<file path="config.mk">
export PLATFORM = asap7
export DESIGN_NAME = pipe_hazard_ctrl_flat
export DESIGN_NICKNAME = d
export VERILOG_FILES = /design/src/rtl/pipe_hazard_ctrl_if.sv /design/src/rtl/pipe_hazard_ctrl.sv /design/src/flat_wrapper.sv
export SDC_FILE = /design/constraint.sdc
export NUM_CORES = 1
export LEC_CHECK = 0
export ABC_AREA = 1
export BUFFER_PORTS_ARGS = -buffer_cell BUFx2_ASAP7_75t_R
export CAP_MARGIN = 20
export CORE_MARGIN = 2
export CORE_UTILIZATION = 24
export CORNER = WC
export CTS_BUF_LIST = BUFx4_ASAP7_75t_R
export DETAILED_ROUTE_END_ITERATION = 10
export HOLD_SLACK_MARGIN = 2.0
export PLACE_DENSITY = 0.58
export RECOVER_POWER = 100
export SYNTH_ARGS = -nofsm -noshare
export SYNTH_HDL_FRONTEND = slang
export SYNTH_SLANG_ARGS = --single-unit
</file>
<file path="constraint.sdc">
# times in ps, capacitances in fF
create_clock -name cpu_clk -period 435 [get_ports cpu_clk]
set_clock_uncertainty 20 [all_clocks]
set_input_delay 0 -clock cpu_clk [delete_from_list [all_inputs] [get_ports cpu_clk]]
set_output_delay 0 -clock cpu_clk [all_outputs]
set_load 5 [all_outputs]
</file>
<file path="src/rtl/pipe_hazard_ctrl_if.sv">
// Signal bundle between the 5-stage datapath (master) and the hazard controller (slave).
// Carries hazard sources, stage load enables/bubble strobes, halt flag and perf counters.
interface pipe_hazard_ctrl_if;
  logic [4:0]  rs1_id;
  logic [4:0]  rs2_id;
  logic [4:0]  rd_ex;
  logic        load_ex;
  logic        mem_req;
  logic        mem_ready;
  logic        br_taken;

  logic        enb_pc;
  logic        enb_1;
  logic        enb_2;
  logic        enb_3;
  logic        enb_4;
  logic        bubble_1;
  logic        bubble_2;
  logic        bubble_4;
  logic        halted;
  logic [31:0] stall_cnt;
  logic [31:0] flush_cnt;

  modport master (
    output rs1_id, rs2_id, rd_ex, load_ex, mem_req, mem_ready, br_taken,
    input  enb_pc, enb_1, enb_2, enb_3, enb_4,
    input  bubble_1, bubble_2, bubble_4, halted, stall_cnt, flush_cnt
  );

  modport slave (
    input  rs1_id, rs2_id, rd_ex, load_ex, mem_req, mem_ready, br_taken,
    output enb_pc, enb_1, enb_2, enb_3, enb_4,
    output bubble_1, bubble_2, bubble_4, halted, stall_cnt, flush_cnt
  );
endinterface

</file>
<file path="src/rtl/pipe_hazard_ctrl.sv">
// Stall/flush controller: load-use, data-memory wait and taken-branch handling with timeout halt.
// Define PIPE_HAZARD_CTRL_PERF_EN to build the stall/flush performance counters.
module pipe_hazard_ctrl #(
  parameter int MEM_TIMEOUT = 255
) (
  input logic              cpu_clk,
  input logic              reset,
  pipe_hazard_ctrl_if.slave hz
);

  typedef enum logic [1:0] {
    RUN   = 2'd0,
    MWAIT = 2'd1,
    HALT  = 2'd2
  } state_t;

  localparam logic [15:0] WCNT_LAST = 16'(MEM_TIMEOUT - 1);

  state_t      state_reg;
  logic [15:0] wcnt_reg;
  logic        halted_reg;

  logic mstall;
  logic luh;
  logic flush_apply;
  logic enb_pc, enb_1, enb_2, enb_3, enb_4;
  logic bubble_1, bubble_2, bubble_4;

  always_comb begin
    mstall = hz.mem_req & ~hz.mem_ready;
    luh    = hz.load_ex & (hz.rd_ex != 5'd0) &
             ((hz.rd_ex == hz.rs1_id) | (hz.rd_ex == hz.rs2_id));
  end

  // Mealy decode; reset forces everything quiet even before the flops settle.
  always_comb begin
    enb_pc      = 1'b0;
    enb_1       = 1'b0;
    enb_2       = 1'b0;
    enb_3       = 1'b0;
    enb_4       = 1'b0;
    bubble_1    = 1'b0;
    bubble_2    = 1'b0;
    bubble_4    = 1'b0;
    flush_apply = 1'b0;
    if (reset || state_reg == HALT) begin
      enb_pc = 1'b0;
    end else if (mstall) begin
      // Only write-back advances, and it takes a NOP so the last writeback is not replayed.
      enb_4    = 1'b1;
      bubble_4 = 1'b1;
    end else if (hz.br_taken) begin
      enb_pc      = 1'b1;
      enb_1       = 1'b1;
      enb_2       = 1'b1;
      enb_3       = 1'b1;
      enb_4       = 1'b1;
      bubble_1    = 1'b1;
      bubble_2    = 1'b1;
      flush_apply = 1'b1;
    end else if (luh) begin
      enb_2    = 1'b1;
      enb_3    = 1'b1;
      enb_4    = 1'b1;
      bubble_2 = 1'b1;
    end else begin
      enb_pc = 1'b1;
      enb_1  = 1'b1;
      enb_2  = 1'b1;
      enb_3  = 1'b1;
      enb_4  = 1'b1;
    end
  end

  always_ff @(posedge cpu_clk or posedge reset) begin
    if (reset) begin
      state_reg  <= RUN;
      wcnt_reg   <= '0;
      halted_reg <= 1'b0;
    end else begin
      case (state_reg)
        RUN, MWAIT: begin
          if (mstall) begin
            if (wcnt_reg == WCNT_LAST) begin
              state_reg  <= HALT;
              halted_reg <= 1'b1;
            end else begin
              state_reg <= MWAIT;
            end
            wcnt_reg <= wcnt_reg + 16'd1;
          end else begin
            state_reg <= RUN;
            wcnt_reg  <= '0;
          end
        end
        HALT: begin
          state_reg  <= HALT;
          halted_reg <= 1'b1;
        end
        default: begin
          state_reg  <= RUN;
          wcnt_reg   <= '0;
          halted_reg <= 1'b0;
        end
      endcase
    end
  end

  assign hz.enb_pc   = enb_pc;
  assign hz.enb_1    = enb_1;
  assign hz.enb_2    = enb_2;
  assign hz.enb_3    = enb_3;
  assign hz.enb_4    = enb_4;
  assign hz.bubble_1 = bubble_1;
  assign hz.bubble_2 = bubble_2;
  assign hz.bubble_4 = bubble_4;
  assign hz.halted   = halted_reg;

`ifdef PIPE_HAZARD_CTRL_PERF_EN
  // Index 0 counts PC-hold cycles, index 1 counts applied branch flushes.
  logic [1:0]  perf_inc;
  logic [31:0] perf_cnt [2];

  assign perf_inc[0] = ~enb_pc & (state_reg != HALT);
  assign perf_inc[1] = flush_apply;

  for (genvar gi = 0; gi < 2; gi++) begin : g_perf
    logic [31:0] cnt_reg;
    always_ff @(posedge cpu_clk or posedge reset) begin
      if (reset) begin
        cnt_reg <= '0;
      end else if (perf_inc[gi]) begin
        cnt_reg <= cnt_reg + 32'd1;
      end
    end
    assign perf_cnt[gi] = cnt_reg;
  end

  assign hz.stall_cnt = perf_cnt[0];
  assign hz.flush_cnt = perf_cnt[1];
`else
  assign hz.stall_cnt = '0;
  assign hz.flush_cnt = '0;
`endif

endmodule

</file>
<file path="src/flat_wrapper.sv">
// flat-port wrapper written by rule: the top's interface ports become plain ports
module pipe_hazard_ctrl_flat 
#(
  parameter int MEM_TIMEOUT = 255
)
  (cpu_clk, reset, hz_rs1_id, hz_rs2_id, hz_rd_ex, hz_load_ex, hz_mem_req, hz_mem_ready, hz_br_taken, hz_enb_pc, hz_enb_1, hz_enb_2, hz_enb_3, hz_enb_4, hz_bubble_1, hz_bubble_2, hz_bubble_4, hz_halted, hz_stall_cnt, hz_flush_cnt);
  pipe_hazard_ctrl_if hz_i ();
  input logic cpu_clk;
  input logic reset;
  input wire logic [$bits(hz_i.rs1_id)-1:0] hz_rs1_id;
  input wire logic [$bits(hz_i.rs2_id)-1:0] hz_rs2_id;
  input wire logic [$bits(hz_i.rd_ex)-1:0] hz_rd_ex;
  input wire logic [$bits(hz_i.load_ex)-1:0] hz_load_ex;
  input wire logic [$bits(hz_i.mem_req)-1:0] hz_mem_req;
  input wire logic [$bits(hz_i.mem_ready)-1:0] hz_mem_ready;
  input wire logic [$bits(hz_i.br_taken)-1:0] hz_br_taken;
  output wire logic [$bits(hz_i.enb_pc)-1:0] hz_enb_pc;
  output wire logic [$bits(hz_i.enb_1)-1:0] hz_enb_1;
  output wire logic [$bits(hz_i.enb_2)-1:0] hz_enb_2;
  output wire logic [$bits(hz_i.enb_3)-1:0] hz_enb_3;
  output wire logic [$bits(hz_i.enb_4)-1:0] hz_enb_4;
  output wire logic [$bits(hz_i.bubble_1)-1:0] hz_bubble_1;
  output wire logic [$bits(hz_i.bubble_2)-1:0] hz_bubble_2;
  output wire logic [$bits(hz_i.bubble_4)-1:0] hz_bubble_4;
  output wire logic [$bits(hz_i.halted)-1:0] hz_halted;
  output wire logic [$bits(hz_i.stall_cnt)-1:0] hz_stall_cnt;
  output wire logic [$bits(hz_i.flush_cnt)-1:0] hz_flush_cnt;
  assign hz_i.rs1_id = hz_rs1_id;
  assign hz_i.rs2_id = hz_rs2_id;
  assign hz_i.rd_ex = hz_rd_ex;
  assign hz_i.load_ex = hz_load_ex;
  assign hz_i.mem_req = hz_mem_req;
  assign hz_i.mem_ready = hz_mem_ready;
  assign hz_i.br_taken = hz_br_taken;
  assign hz_enb_pc = hz_i.enb_pc;
  assign hz_enb_1 = hz_i.enb_1;
  assign hz_enb_2 = hz_i.enb_2;
  assign hz_enb_3 = hz_i.enb_3;
  assign hz_enb_4 = hz_i.enb_4;
  assign hz_bubble_1 = hz_i.bubble_1;
  assign hz_bubble_2 = hz_i.bubble_2;
  assign hz_bubble_4 = hz_i.bubble_4;
  assign hz_halted = hz_i.halted;
  assign hz_stall_cnt = hz_i.stall_cnt;
  assign hz_flush_cnt = hz_i.flush_cnt;
  pipe_hazard_ctrl #(.MEM_TIMEOUT(MEM_TIMEOUT)) u_core (.cpu_clk(cpu_clk), .reset(reset), .hz(hz_i));
endmodule
</file>
Word-level counts from Yosys, hierarchy flattened:

Cells that the tools add are included.

* input bits: 21
* output and inout bits: 73
* register bits after elaboration: 19

* reduce and logical (&&, ||, !) cells: 5
* mux-type cells: 24
* $add $sub $neg: 1
* equality and inequality tests: 7
* bitwise gates (word level): 5

Operators with widths (number)
* case mux 16 bit (2 select lines): 1
* 2-to-1 mux 1 bit: 18
* adder 16 x 1 -> 16 bit, second input constant: 1
* == test 16 x 8 -> 1 bit, second input constant: 1
* 2-to-1 mux 16 bit: 1
* == test 5 bit: 2
* nonzero test 5 bit: 1
* 2-to-1 mux 2 bit: 2
* inequality test 2 x 1 -> 1 bit, second input constant: 2
* case mux 2 bit (2 select lines): 1
* AND 1 bit: 3
* == test 2 x 1 -> 1 bit, second input constant: 1
* == test 2 bit, second input constant: 1
* logical NOT 2 bit: 1
* case mux 1 bit (2 select lines): 1
* AND reduction 2 bit: 1
* OR reduction 2 bit: 1
* logical OR 1 bit: 1
* inverter 1 bit: 1
* bitwise OR 1 bit: 1

Depth between registers and ports, before layout:

Gate-level depths: netlist of run 1.

* depth in word-level cells: 7
* gate-level depth with buffers: 8
* gate-level depth less buffers: 7

Worst setup path after synthesis of run 1:

OpenSTA, ideal clock, no wires.

* path type: flip-flop to output port
* from: register u_core.state_reg[1]
* to: output port hz_enb_pc
* required time: 415.0 ps
* stages on the path, launching flop included: 7
* arrival time: 391.0 ps
* path slack: 24.0 ps
* path through: DFFASRHQNx1 -> INVx2 -> NAND2x2 -> AND3x1 -> INVx1 -> AOI21x1 -> BUFx2

* longest elaborated chain between the ends: 3

RTL lines
* start: declaration: RTL line pipe_hazard_ctrl.sv:19 `state_t state_reg;`
* start signal: assignment: RTL line pipe_hazard_ctrl.sv:77 `state_reg <= RUN;`
* start signal: assignment: RTL line pipe_hazard_ctrl.sv:85 `state_reg <= HALT;`
* start signal: assignment: RTL line pipe_hazard_ctrl.sv:88 `state_reg <= MWAIT;`
* == test 2 bit: RTL line pipe_hazard_ctrl.sv:46 `if (reset || state_reg == HALT) begin`
* logical OR 1 bit: RTL line pipe_hazard_ctrl.sv:46
* 2-to-1 mux 1 bit
* end: declaration: RTL line flat_wrapper.sv:17 `output wire logic [$bits(hz_i.enb_pc)-1:0] hz_enb_pc;`

No other way between the ends.

Worst setup path after layout of run 1:

* from: register u_core.state_reg[1]
* to: register u_core.wcnt_reg[8]

* longest elaborated chain between the ends: 3

RTL lines
* == test 2 x 1 -> 1 bit / logical NOT 2 bit (equally long branches): RTL line pipe_hazard_ctrl.sv:81 `case (state_reg)`
* OR reduction 2 bit: RTL line pipe_hazard_ctrl.sv:81
* case mux 16 bit (2 select lines): RTL line pipe_hazard_ctrl.sv:81
* end signal: assignment: RTL line pipe_hazard_ctrl.sv:90 `wcnt_reg <= wcnt_reg + 16'd1;`
* end: declaration: RTL line pipe_hazard_ctrl.sv:20 `logic [15:0] wcnt_reg;`

Several ways; a longest one is shown, not always the timed one.
A chain may end at the register's enable or synchronous reset.

==> metrics list, run 1 <==
- Result of the run: finished clean
- After routing, the total negative slack on setup checks comes to 0 ps.
- In the finished design, the share of the clock period the worst path needs comes to roughly 93%.
* Cell Count, Final, Fillers Out: 370
- Post-DRT Antenna Nets: 0
* Via count: 1,765
* Number of H-tree levels: 1
- In this run the critical register-to-register path is captured at u_core.wcnt_reg[8]$_DFFE_PP0N_.
- Synthesis instantiated 32 different standard cells from the library.
- Count of buffer and inverter cells on the critical path: 3
* Post-synthesis adder-cell area fraction: 0%
- Fmax achieved: approximately 2500 MHz
- Clock latency on the worst-skew pair: ~75 ps
- Detailed placement finished with a half-perimeter wire length of about 500 um.
* Number of global-route vias before repair: between 1,500 and 2,000
- In the routed layout, each cell is associated on average with a via count of between 4 and 5.
* Fillers: around 550
* Critical Path Sink Type: register
- Across the run, the number of max-cap violations was 0.
- Signed area change from the synthesized netlist to the final layout: 14.1%
* Final number of setup-violating endpoints: 0
- Min-delay src: hz_mem_req
- Simple-gate share of the synthesized area: a little under 30%
- Buffers inserted during clock tree synthesis total 3.
- The worst pin sits at a relative slew slack of approximately two thirds.
- Synthesis produced between 200 and 250 cells.
- Including well taps, the total number of placed cells is 360.
- Clock-pin slew was measured on the worst setup and hold paths at between 30 and 40 ps.
* Top cells by area, synth: DFFASRHQNx1_ASAP7_75t_R 26%, BUFx2_ASAP7_75t_R 18%, NOR2x1_ASAP7_75t_R 7.0%, XNOR2x2_ASAP7_75t_R 4.7%, XOR2x2_ASAP7_75t_R 4.7%
* Transition time of the tightest slew-check pin: between 100 and 150 ps
- The final layout contains about 310 nets.
- Counting cells, the worst reg-to-reg path comes to 8.
- A synthesized cell averages roughly 0.12 sq um.
* Detailed-route wire length per cell: approximately 1.6 um
- Required time at the endpoint of the critical path: ~460 ps
- At the end of routability-driven placement, the weighted congestion stood at 0.529.
- In this design, the largest share of critical-path delay is due to simple AND/OR/NAND/NOR gates.
* TritonCTS clock tree: built
* Max incr delay on CP: between 90 and 100 ps
* Combinational family with the most area after synthesis: simple AND/OR/NAND/NOR gates
- The die covers approximately 220 sq um.
- The first routing iteration left 18 violations.
* Post-layout minimum cycle time: just over 400 ps
- XOR/XNOR share of the synthesized area: a little under a tenth
- The worst hold path was traced through 7 stages.
- Global routing used between 3 and 4% of the available tracks across all layers.
* Count of state elements after synthesis: 19
* Root Buffer: BUFx4_ASAP7_75t_R
* Complex-gate fraction of the synthesized area: between 10% and 20%
- For hold timing, the worst endpoint is u_core.hz.halted$_DFFE_PP0P_.
- Maximum buffer depth of the clock tree: 2
- Leading area contributor after synthesis: DFFASRHQNx1_ASAP7_75t_R
* Number of clock sinks seen by CTS: 19
* Sequential cell area fraction in the yosys report: 26.2%
- Of the cells placed in the final design, the portion with a size suffix greater than 1 is approximately 28%.
* Power density over the cells: around 2800 nW/um^2
- The number of max-slew violations in the final report is 0.
* Global-route wire length before repair: ~900 um
* Final wirelength: 581 um
- Entering global routing, the biggest net connects 16 pins.
- Number of warnings printed during yosys synthesis: 1
- Summing all multi-input logic gate instances after layout gives 13.6 sq um.
* Maximum resistive drop on vdd: 710 uV
* Number of port buffers: 29
* Register-to-register setup slack: 30 ps
- In the final layout, flip-flops and latches occupy ~7.2 sq um.
- The final hold violation count was 0.
- For this run, design rule violations remaining after detail routing come to 0.
* Critical path cell sequence: INVx1, NAND2x2, BUFx6f, INVx4, NOR2x2, NAND2x2, OR2x2, AND3x4
- Once the floorplan was initialized, standard cells occupied 24.5% of the core.
- The largest individual stage delay along the critical path comes from the cell DFFASRHQNx1_ASAP7_75t_R.
- After global routing the overflow that remains totals 0.
* Height of the die: 14.7 um
* Die width: approximately 15 um
- In this run the static leakage power is approximately 270 nW.
- Top cell type's share of synthesized area: 26.2%
- Critical Path Source Type: register
* Data arrival at the endpoint of the critical path: between 400 and 500 ps
- The register with the most flip-flops in the layout has 16 of them.
- ANT cells: 0
* Type of the setup path with the least slack: register to register
- For this design the top-level I/O count stands at 94.
* Type of the worst min-delay path: input port to register
- Max Fanout on Critical Path: 8
* Setup repair after global routing missed its margin: false
- Summing every instance area after synthesis gives between 20 and 30 sq um.
- The first TritonRoute pass finished after 2 iterations.
* Area of the core: ~110 sq um
* Std-Cell Rows: 39
- Top cell by count, worst path: NAND2x2_ASAP7_75t_R
- RR Startpoint: u_core.state_reg[1]$_DFF_PP0_
[tightest hold or removal path, stage by stage]
cell                 delay (ps)
BUFx2_ASAP7_75t_R            19
INVx1_ASAP7_75t_R             9
NOR2x1_ASAP7_75t_R           19
BUFx2_ASAP7_75t_R            30
INVx1_ASAP7_75t_R            16
OAI21x1_ASAP7_75t_R          20
NAND2x1_ASAP7_75t_R          12
[placed cells by master, fill, tap and decap left out, drive strengths merged]
master and n:
XOR2 8, DFFASRHQN 19, BUF 43, NAND3 6, OAI21 8, AND4 2, AOI21 7, OR4 1
NOR2 27, OR3 1, OAI22 1, AND3 9, AOI211 1, OR2 1, AND2 10, XNOR2 8
TIEHI 19, AO21 6, INV 28, AOI221 1, NOR3 3, NAND2 16, OA21 2, AO32 1
TIELO 64
[repair_timing]
action / CTS / global route
endpoints found under the hold margin: 22 / 0
resized for setup: 0 / 0
endpoints found under the setup margin: 0 / 2
hold buffers: 5 / 0
setup buffers: 0 / 1
[how the worst max path moves through the flow]
stage                                    from                              to  cells after the start  slack (ps)
2_1_floorplan   u_core.state_reg[1]$_DFF_PP0_                       hz_enb_pc                      6          24
3_3_place_gp   u_core.wcnt_reg[1]$_DFFE_PP0N_  u_core.wcnt_reg[8]$_DFFE_PP0N_                      6          50
3_5_place_dp   u_core.wcnt_reg[1]$_DFFE_PP0N_  u_core.wcnt_reg[8]$_DFFE_PP0N_                      6          46
4_1_cts         u_core.state_reg[1]$_DFF_PP0_                       hz_enb_pc                      6          14
5_1_grt         u_core.state_reg[1]$_DFF_PP0_                       hz_enb_pc                      6          16
6_report        u_core.state_reg[1]$_DFF_PP0_  u_core.wcnt_reg[8]$_DFFE_PP0N_                      8          30
[cells by family (layout without fill, tap and decap cells)]
kind of cell | after synthesis | after routing
flip-flops | 19 | 19
AO/OA/AOI/OAI | 27 | 27
buffers and inverters | 98 | 71
AND/OR/NAND/NOR | 76 | 76
XOR/XNOR | 16 | 16
other | 2 | 83
[cells in the mapped netlist]
master,n
BUFx2_ASAP7_75t_R,67
INVx1_ASAP7_75t_R,25
NOR2x1_ASAP7_75t_R,22
DFFASRHQNx1_ASAP7_75t_R,19
NAND2x1_ASAP7_75t_R,13
AND2x2_ASAP7_75t_R,10
AND3x1_ASAP7_75t_R,8
OAI21x1_ASAP7_75t_R,8
XNOR2x2_ASAP7_75t_R,8
XOR2x2_ASAP7_75t_R,8
AOI21x1_ASAP7_75t_R,7
AO21x1_ASAP7_75t_R,6
NAND3x1_ASAP7_75t_R,6
NOR2x2_ASAP7_75t_R,5
NAND2x2_ASAP7_75t_R,3
NOR3x1_ASAP7_75t_R,3
AND4x1_ASAP7_75t_R,2
BUFx6f_ASAP7_75t_R,2
INVx2_ASAP7_75t_R,2
OA21x2_ASAP7_75t_R,2
AND3x4_ASAP7_75t_R,1
AO32x1_ASAP7_75t_R,1
AOI211x1_ASAP7_75t_R,1
AOI221x1_ASAP7_75t_R,1
BUFx3_ASAP7_75t_R,1
INVx4_ASAP7_75t_R,1
OAI22x1_ASAP7_75t_R,1
OR2x2_ASAP7_75t_R,1
OR3x1_ASAP7_75t_R,1
OR4x1_ASAP7_75t_R,1
TIEHIx1_ASAP7_75t_R,1
TIELOx1_ASAP7_75t_R,1
[cell type report]
class,count,area share (%)
tap,78,7.26
tie,83,11.6
multi-input combinational,119,43.5
timing repair buffer,39,9.31
clock buffer,4,1.30
inverter,28,4.09
sequential,19,23.0
[layer usage]
layer | wire length (um) | GRT usage [%] | vias up
M2 | 237 | 7.33 | 902
M3 | 230 | 5.57 | 124
M7 | 0 | 0 | -
M1 | - | - | 696
M5 | 40 | 1.02 | 0
M6 | 0 | 0 | 0
M4 | 74 | 1.88 | 43
[report_power, final]
group          switching [mW]  total [mW]  internal, mW  leakage, nW
sequential           0.000466      0.0232        0.0227         34.7
clock                  0.0131      0.0260        0.0129         6.60
combinational          0.0269      0.0370       0.00985          232
[stage by stage]
| stage | instance area [sq um] | worst slack (ps) | total power, mW | util, % | hold slack (ps) |
|---|---|---|---|---|---|
| after global routing | 31.3 | 16.3 | 0.0902 | 28.0 | 11.4 |
| after global placement | 30.4 | 50.3 | 0.0598 | 27.2 | 6.82 |
| after detailed placement | 30.4 | 45.8 | 0.0598 | 27.2 | 6.51 |
| final | 31.3 | 30.2 | 0.0863 | 28.0 | 4.10 |
| after CTS | 31.2 | 14.0 | 0.0862 | 27.9 | 3.23 |
| after floorplan | 31.0 | 24.0 | 0.0624 | - | 17.5 |
No activity file was read; power rests on OpenSTA's default activity.
==> run 2, diff against run 1 <==
Settings changed: CORE_UTILIZATION 24 to 45, HOLD_SLACK_MARGIN 2.0 to 15.0, PLACE_DENSITY 0.58 to 0.87.
==> run 2 against run 1 <==
Critical endpoint is now hz_enb_pc. Routed wire length shrank 3.8%. Sequential power is essentially flat. Critical path depth shrank 2. Final cell count shrank 5.4%. Die area shrank 35%. Power shrank 0.42%. Design area shrank 2.1%. Utilization grew 25 points. First-iteration DRC count grew 89%. Via count grew 2.7%. Non-clock buffer count grew 2. Combinational power grew 1%.
==> metrics list, run 2 (synthesis results as in run 1) <==
- Result of the run: finished clean
- For this configuration, the core starts out at a cell density of roughly 47%.
- Maximum number of pins on one net before global-route repair: 14
- WP depth: 6
- Routed length on M4: 66 um
- Std-Cell Rows: 28
- TritonCTS created 3 clock buffers.
- The critical path contains buffers and inverters numbering 3 combined.
- Register-to-Register Path Depth: 6
* Global-route wire length before repair: a little under 900 um
- Dividing the final minimum period by the clock period gives a little over nine tenths.
- Total design power: about 0.086 mW
- Total congestion overflow: 0
* Critical path cell sequence: INVx2, NAND2x2, AND3x1, INVx1, AOI21x1, BUFx2
* TritonCTS clock tree: built
* Cell with the biggest individual delay on the critical path: DFFASRHQNx1_ASAP7_75t_R
* Final wirelength: around 560 um
- End point of the critical path: hz_enb_pc
* Via count: 1,813
- 0 antenna diodes ended up in the layout.
* Layout Nets: roughly 320
- Number of top-level pins: 94
* Hold violation count in the final report: 0
* Largest delay share family, worst path: simple AND/OR/NAND/NOR gates
- Global routing usage summed across all routing layers: approximately 4.8%
- Gates resized during post-CTS repair numbered 0.
* Vias per inst: roughly 5.2
- The worst setup path is captured at an output pin.
- In the final layout, the share of cells above drive strength 1 is between 20% and 30%.
- The total area inside the core boundary comes to around 60 sq um.
- Clock latency on the worst-skew pair: approximately 74 ps
- The die is between 10 and 15 um wide.
- Transition time of the tightest slew-check pin: 99.0 ps
* Leakage: roughly 270 nW
* DRT M2 WL: ~190 um
- Setup TNS after final layout: 0 ps
- Last weighted congestion value of the routability-driven placer: 0.573
* Number of global-route vias before repair: ~1,800
- Setup repair after global routing left no endpoint under its margin.
- RR Startpoint: u_core.wcnt_reg[1]$_DFFE_PP0N_
- Once detail routing completed, the nets flagged for antenna violations numbered 0.
- Number of port buffers: 29
- Type of the worst min-delay path: input port to register
- Critical Path Source: u_core.state_reg[1]$_DFF_PP0_
- From bottom edge to top edge, the die measures approximately 12 um.
- Worst slew margin: ~69%
- Root Buffer: BUFx4_ASAP7_75t_R
- The library cells used most frequently in the layout, excluding fill and tap cells, are 64 x TIELOx1_ASAP7_75t_R, 41 x BUFx2_ASAP7_75t_R, 25 x INVx1_ASAP7_75t_R, 23 x NOR2x1_ASAP7_75t_R.
* Max-slew violations: 0
* Commonest non-fill, non-tap cell in the layout: TIELOx1_ASAP7_75t_R
- Fmax achieved: roughly 2400 MHz
- After legalization and detailed placement, the total HPWL measured 500 um.
- Number of H-tree levels: 1
* Power density over the cells: between 2000 and 3000 nW/um^2
- Die ar.: roughly 140 sq um
- Across the VDD grid, the largest voltage drop is ~800 uV.
- For this run, design rule violations remaining after detail routing come to 0.
* Final number of setup-violating endpoints: 0
- For this block, the initial DRC count from the detailed router was 34.
* Maximum buffer depth of the clock tree: 2
- Fillers: 293
- The register with the most flip-flops in the layout has 16 of them.
- After detailed routing, the average wire length per cell comes to 1.60 um.
* Post-layout minimum cycle time: 417 ps
- Number of clock sinks seen by CTS: 19
- Before antenna repair, the detailed router went through 2 iterations.
- The tool flagged a number of max-cap violations equal to 0.
- Register-to-register setup slack: between 20 and 25 ps
* Signed area change from the synthesized netlist to the final layout: 11.6%
- Critical Path Source Type: register
* Capture instance of the worst register-to-register path: u_core.wcnt_reg[8]$_DFFE_PP0N_
- Max incr delay on CP: about 96 ps
* Clock transition at path regs: between 30 and 40 ps
- Type of the setup path with the least slack: register to output pin
- Summed over all nets, wire length on M3 after detailed routing comes to between 200 and 250 um.
- STA puts the critical path data arrival time at 397 ps.
- Required time at the endpoint of the critical path: between 400 and 500 ps
- In this run the worst path has a maximum fanout of 9.
[run 2: per-layer routing]
| layer | global-route usage, % | part of all wire, % | vias up |
|---|---|---|---|
| M4 | 2.17 | 12 | 51 |
| M5 | 2.58 | 12 | 0 |
| M1 | - | - | 700 |
| M3 | 9.30 | 42 | 151 |
| M2 | 9.61 | 34 | 911 |
| M6 | 0 | 0 | 0 |
| M7 | 0 | 0 | - |
[run 2: worst min path at each step]
| stage | to | from | slack [ps] | cells after the start |
|---|---|---|---|---|
| after floorplan | u_core.hz.halted$_DFFE_PP0P_ | reset | 18 | 1 |
| after global placement | u_core.wcnt_reg[4]$_DFFE_PP0N_ | reset | 13 | 2 |
| after detailed placement | u_core.wcnt_reg[4]$_DFFE_PP0N_ | reset | 13 | 2 |
| after CTS | u_core.hz.halted$_DFFE_PP0P_ | hz_mem_req | 24 | 8 |
| after global routing | u_core.hz.halted$_DFFE_PP0P_ | hz_mem_req | 33 | 8 |
| final | u_core.hz.halted$_DFFE_PP0P_ | hz_mem_req | 29 | 8 |
[run 2: power breakdown]
part           switching, mW  internal, mW
registers           0.000477        0.0228
logic                 0.0271        0.0101
clock network         0.0123        0.0129
total                 0.0398        0.0458
[run 2: cell type report]
| cell class | instances | area, sq um | share of cell area [%] |
|---|---|---|---|
| clock buffer | 4 | 0.408 | 1.33 |
| inverter | 28 | 1.30 | 4.23 |
| multi-input combinational | 119 | 13.5 | 44.0 |
| sequential | 19 | 7.20 | 23.5 |
| tap | 56 | 1.63 | 5.33 |
| tie | 83 | 3.63 | 11.8 |
| timing repair buffer | 41 | 2.99 | 9.75 |
[run 2: metrics by stage]
stage / util [%] / setup slack, ps / std cells / cell area [sq um] / hold WS, ps
after global placement: 51.0 / 53.1 / 338 / 29.8 / 13.0
after CTS: 52.7 / 17.7 / 350 / 30.8 / 23.6
final: 52.5 / 18.4 / 350 / 30.7 / 29.1
after global routing: 52.5 / 1.86 / 350 / 30.7 / 32.7
after detailed placement: 51.0 / 43.7 / 338 / 29.8 / 13.4
after floorplan: - / 24.0 / 319 / 31.0 / 17.5
[run 2: tightest hold or removal path, stage by stage]
cell	delay [ps]
BUFx2_ASAP7_75t_R	19
INVx1_ASAP7_75t_R	10
NOR2x1_ASAP7_75t_R	15
BUFx2_ASAP7_75t_R	29
INVx1_ASAP7_75t_R	14
BUFx2_ASAP7_75t_R	31
OAI21x1_ASAP7_75t_R	18
NAND2x1_ASAP7_75t_R	12
[run 2: timing repair]
action / in CTS / in global routing
endpoints found under the setup margin: 0 / 0
hold buffers: 8 / 0
setup buffers: 0 / 0
hold endpoints to repair: 27 / 0
==> run 3, diff against run 2 <==
--- a/config.mk
+++ b/config.mk
@@ -14,2 +14,3 @@
 export CTS_BUF_LIST = BUFx4_ASAP7_75t_R
+export CTS_CLUSTER_DIAMETER = 50
 export DETAILED_ROUTE_END_ITERATION = 10
==> constraint.sdc (replaced) <==
# times in ps, capacitances in fF
create_clock -name cpu_clk -period 435 [get_ports cpu_clk]
set_clock_uncertainty 20 [all_clocks]
set_input_delay 21.75 -clock cpu_clk [delete_from_list [all_inputs] [get_ports cpu_clk]]
set_output_delay 21.75 -clock cpu_clk [all_outputs]
set_load 5 [all_outputs]
==> run 3 against run 2 <==
Combinational power barely moved. First-iteration DRC count fell by 15%. Design area barely moved. Final cell count fell by 0.29%. Fmax rose by 1.8%. Sequential power barely moved. Sequential cell count did not move. Worst hold slack got worse by 2.6 ps. Power fell by 0.48%. Global-route usage barely moved. Via count fell by 0.94%. Critical path type unchanged. Largest cell class unchanged.
==> metrics list, run 3 (synthesis results as in run 1) <==
- Number of cells in the design after placement: 338
- Number of port buffers: 29
* Signed area change from the synthesized netlist to the final layout: 11.6%
- Result of the run: finished clean
* Vias per inst: 5.15
- Maximum resistive drop on vdd: about 790 uV
- Setup violations remaining at the end of the flow were counted as 0.
* Commonest non-fill, non-tap cell in the layout: TIELOx1_ASAP7_75t_R
- In this run the power density over the cells is 2790 nW/um^2.
* Die width: between 10 and 15 um
* Worst slew margin: roughly 69%
- 1st-pass router iterations: 2
- Post-cts resize count: 0
- For this design the static power due to leakage is 272 nW.
* Layout Nets: roughly 320
- Setup repair after global routing missed its margin: false
* End point of the critical path: hz_enb_pc
- The tree built by TritonCTS fans out to 19 sinks.
* Capture instance of the worst register-to-register path: u_core.wcnt_reg[8]$_DFFE_PP0N_
- Number of H-tree levels: 1
* Final HPWL DP: ~500 um
* Detail Route M3 WL: roughly 230 um
- Post-layout minimum cycle time: a little over 400 ps
- Fmax achieved: 2440 MHz
- The worst register-to-register path has a setup slack of around 26 ps.
- The critical path runs through a total of 6 cells.
* Root Buffer: BUFx4_ASAP7_75t_R
- Post-route clock period utilization: between 90% and 100%
- Maximum number of pins on one net before global-route repair: 14
- Summed over all failing endpoints, the final setup total negative slack is 0 ps.
- Global routing usage summed across all routing layers: 4.79%
- The worst setup path is of the register to output pin kind.
- RR Startpoint: u_core.state_reg[1]$_DFF_PP0_
* Critical Path Sink Type: output pin
- TritonCTS built the clock tree.
- STA classifies the critical path startpoint as a register.
* Number of remaining DRC errors: 0
- The detailed router placed 1,796 vias in this run.
* DRT M2 WL: about 190 um
* Max incr delay on CP: between 90 and 100 ps
- Register-to-Register Path Depth: 8
* Count of buffer and inverter cells on the critical path: 3
- For the worst setup path, the data required time is 393 ps.
- In this run the worst setup path begins at u_core.state_reg[1]$_DFF_PP0_.
- Critical path cell sequence: INVx2, NAND2x1, AND3x1, INVx1, AOI21x1, BUFx2
- In this run, the number of DRC markers left after iteration 0 of detailed routing was 29.
* Most frequent cells in the layout: 64 x TIELOx1_ASAP7_75t_R, 40 x BUFx2_ASAP7_75t_R, 25 x INVx1_ASAP7_75t_R, 22 x NOR2x1_ASAP7_75t_R
* Die ar.: 140 sq um
- After detailed routing, the M4 layer carries between 60 and 70 um of wire.
* Number of maximum-capacitance constraint violations: 0
- Max-slew violations: 0
- Clock latency on the worst-skew pair: ~73 ps
- On the critical path, the stage with the largest delay is an instance of DFFASRHQNx1_ASAP7_75t_R.
- The die is roughly 12 um tall.
* Area of the core: approximately 58 sq um
- The first global-routing pass estimated between 800 and 900 um of wire.
* Last weighted congestion value of the routability-driven placer: between 0.5 and 0.6
* ANT cells: 0
- Data arrives at the worst endpoint at 367 ps.
* Number of global-route vias before repair: 1,770
* Clock buffers created by TritonCTS: 3
- Largest delay share family, worst path: flip-flops
- Dividing the detail-routed wire length by the instance count gives around 1.6 um.
- The final hold violation count was 0.
- Once the floorplan was initialized, standard cells occupied 47.1% of the core.
* Transition time of the tightest slew-check pin: 98.5 ps
- Share of post-route cells with drive strength above 1: approximately 29%
* Std-Cell Rows: 28
* Type of the worst min-delay path: input port to register
- Maximum buffer depth of the clock tree: 2
- Post-DRT Antenna Nets: 0
- Max reg flops: 16
- Number of top-level pins: 94
- Global routing finished with a remaining overflow of 0.
- The finished layout holds ~350 standard cells, fillers aside.
- Along the worst path, the maximum fanout reaches 3.
* Clock transition at path regs: approximately 32 ps
* Final wirelength: about 550 um
run 3: cell types whose count changed in the layout (fill, tap and decap cells not counted), sizes merged:
cell	delta
BUF	-1
run 3: stage by stage:
| step | setup slack [ps] | hold slack [ps] | total power, mW | instance area, sq um | util [%] |
|---|---|---|---|---|---|
| after floorplan | 2.28 | 39.3 | 0.0624 | 31.0 | - |
| after global placement | 53.1 | 34.8 | 0.0594 | 29.8 | 51.0 |
| after detailed placement | 43.7 | 35.1 | 0.0598 | 29.8 | 51.0 |
| after CTS | 26.2 | 22.3 | 0.0853 | 30.7 | 52.6 |
| after global routing | 8.13 | 28.8 | 0.0893 | 30.6 | 52.5 |
| final | 25.9 | 26.5 | 0.0855 | 30.6 | 52.5 |
run 3: repair_timing:
action / 4_1_cts / 5_1_grt
setup endpoints to repair: 2 / 0
endpoints found under the hold margin: 8 / 0
hold buffers: 5 / 0
setup buffers: 2 / 0
run 3: worst min path at each step:
| stage | startpoint | slack (ps) | cells after the start | end |
|---|---|---|---|---|
| 2_1_floorplan | reset | 39 | 1 | u_core.hz.halted$_DFFE_PP0P_ |
| 3_3_place_gp | reset | 35 | 2 | u_core.wcnt_reg[4]$_DFFE_PP0N_ |
| 3_5_place_dp | reset | 35 | 2 | u_core.wcnt_reg[4]$_DFFE_PP0N_ |
| 4_1_cts | hz_mem_req | 22 | 7 | u_core.hz.halted$_DFFE_PP0P_ |
| 5_1_grt | hz_mem_req | 29 | 7 | u_core.hz.halted$_DFFE_PP0P_ |
| 6_report | hz_mem_req | 27 | 7 | u_core.hz.halted$_DFFE_PP0P_ |
run 3: worst register-to-register path, stage by stage, from the launching register on:
cell and delay, ps:
DFFASRHQNx1_ASAP7_75t_R 102, INVx2_ASAP7_75t_R 24, NAND2x1_ASAP7_75t_R 21, BUFx2_ASAP7_75t_R 45, INVx4_ASAP7_75t_R 25, NOR2x2_ASAP7_75t_R 32
NAND2x2_ASAP7_75t_R 36, OR2x2_ASAP7_75t_R 41, AND3x4_ASAP7_75t_R 37
run 3: layout make-up:
cell class | count | area, sq um
inverters | 28 | 1.30
clock buffers | 4 | 0.408
multi-input cells | 119 | 13.6
repair buffers | 40 | 2.92
tie cells | 83 | 3.63
well taps | 56 | 1.63
fillers | 295 | 27.7
flip-flops and latches | 19 | 7.20
run 3: per-layer routing:
layer / track usage, % / up-vias / part of all wire [%]
M1: - / 698 / -
M5: 2.46 / 0 / 11
M6: 0 / 0 / 0
M2: 9.55 / 899 / 34
M7: 0 / - / 0
M4: 2.20 / 51 / 12
M3: 9.34 / 148 / 42
run 3: power by group:
group          total (mW)  switching, mW  internal, mW
clock              0.0251         0.0122        0.0129
combinational      0.0371         0.0270       0.00985
sequential         0.0232       0.000436        0.0228
total              0.0855         0.0397        0.0455
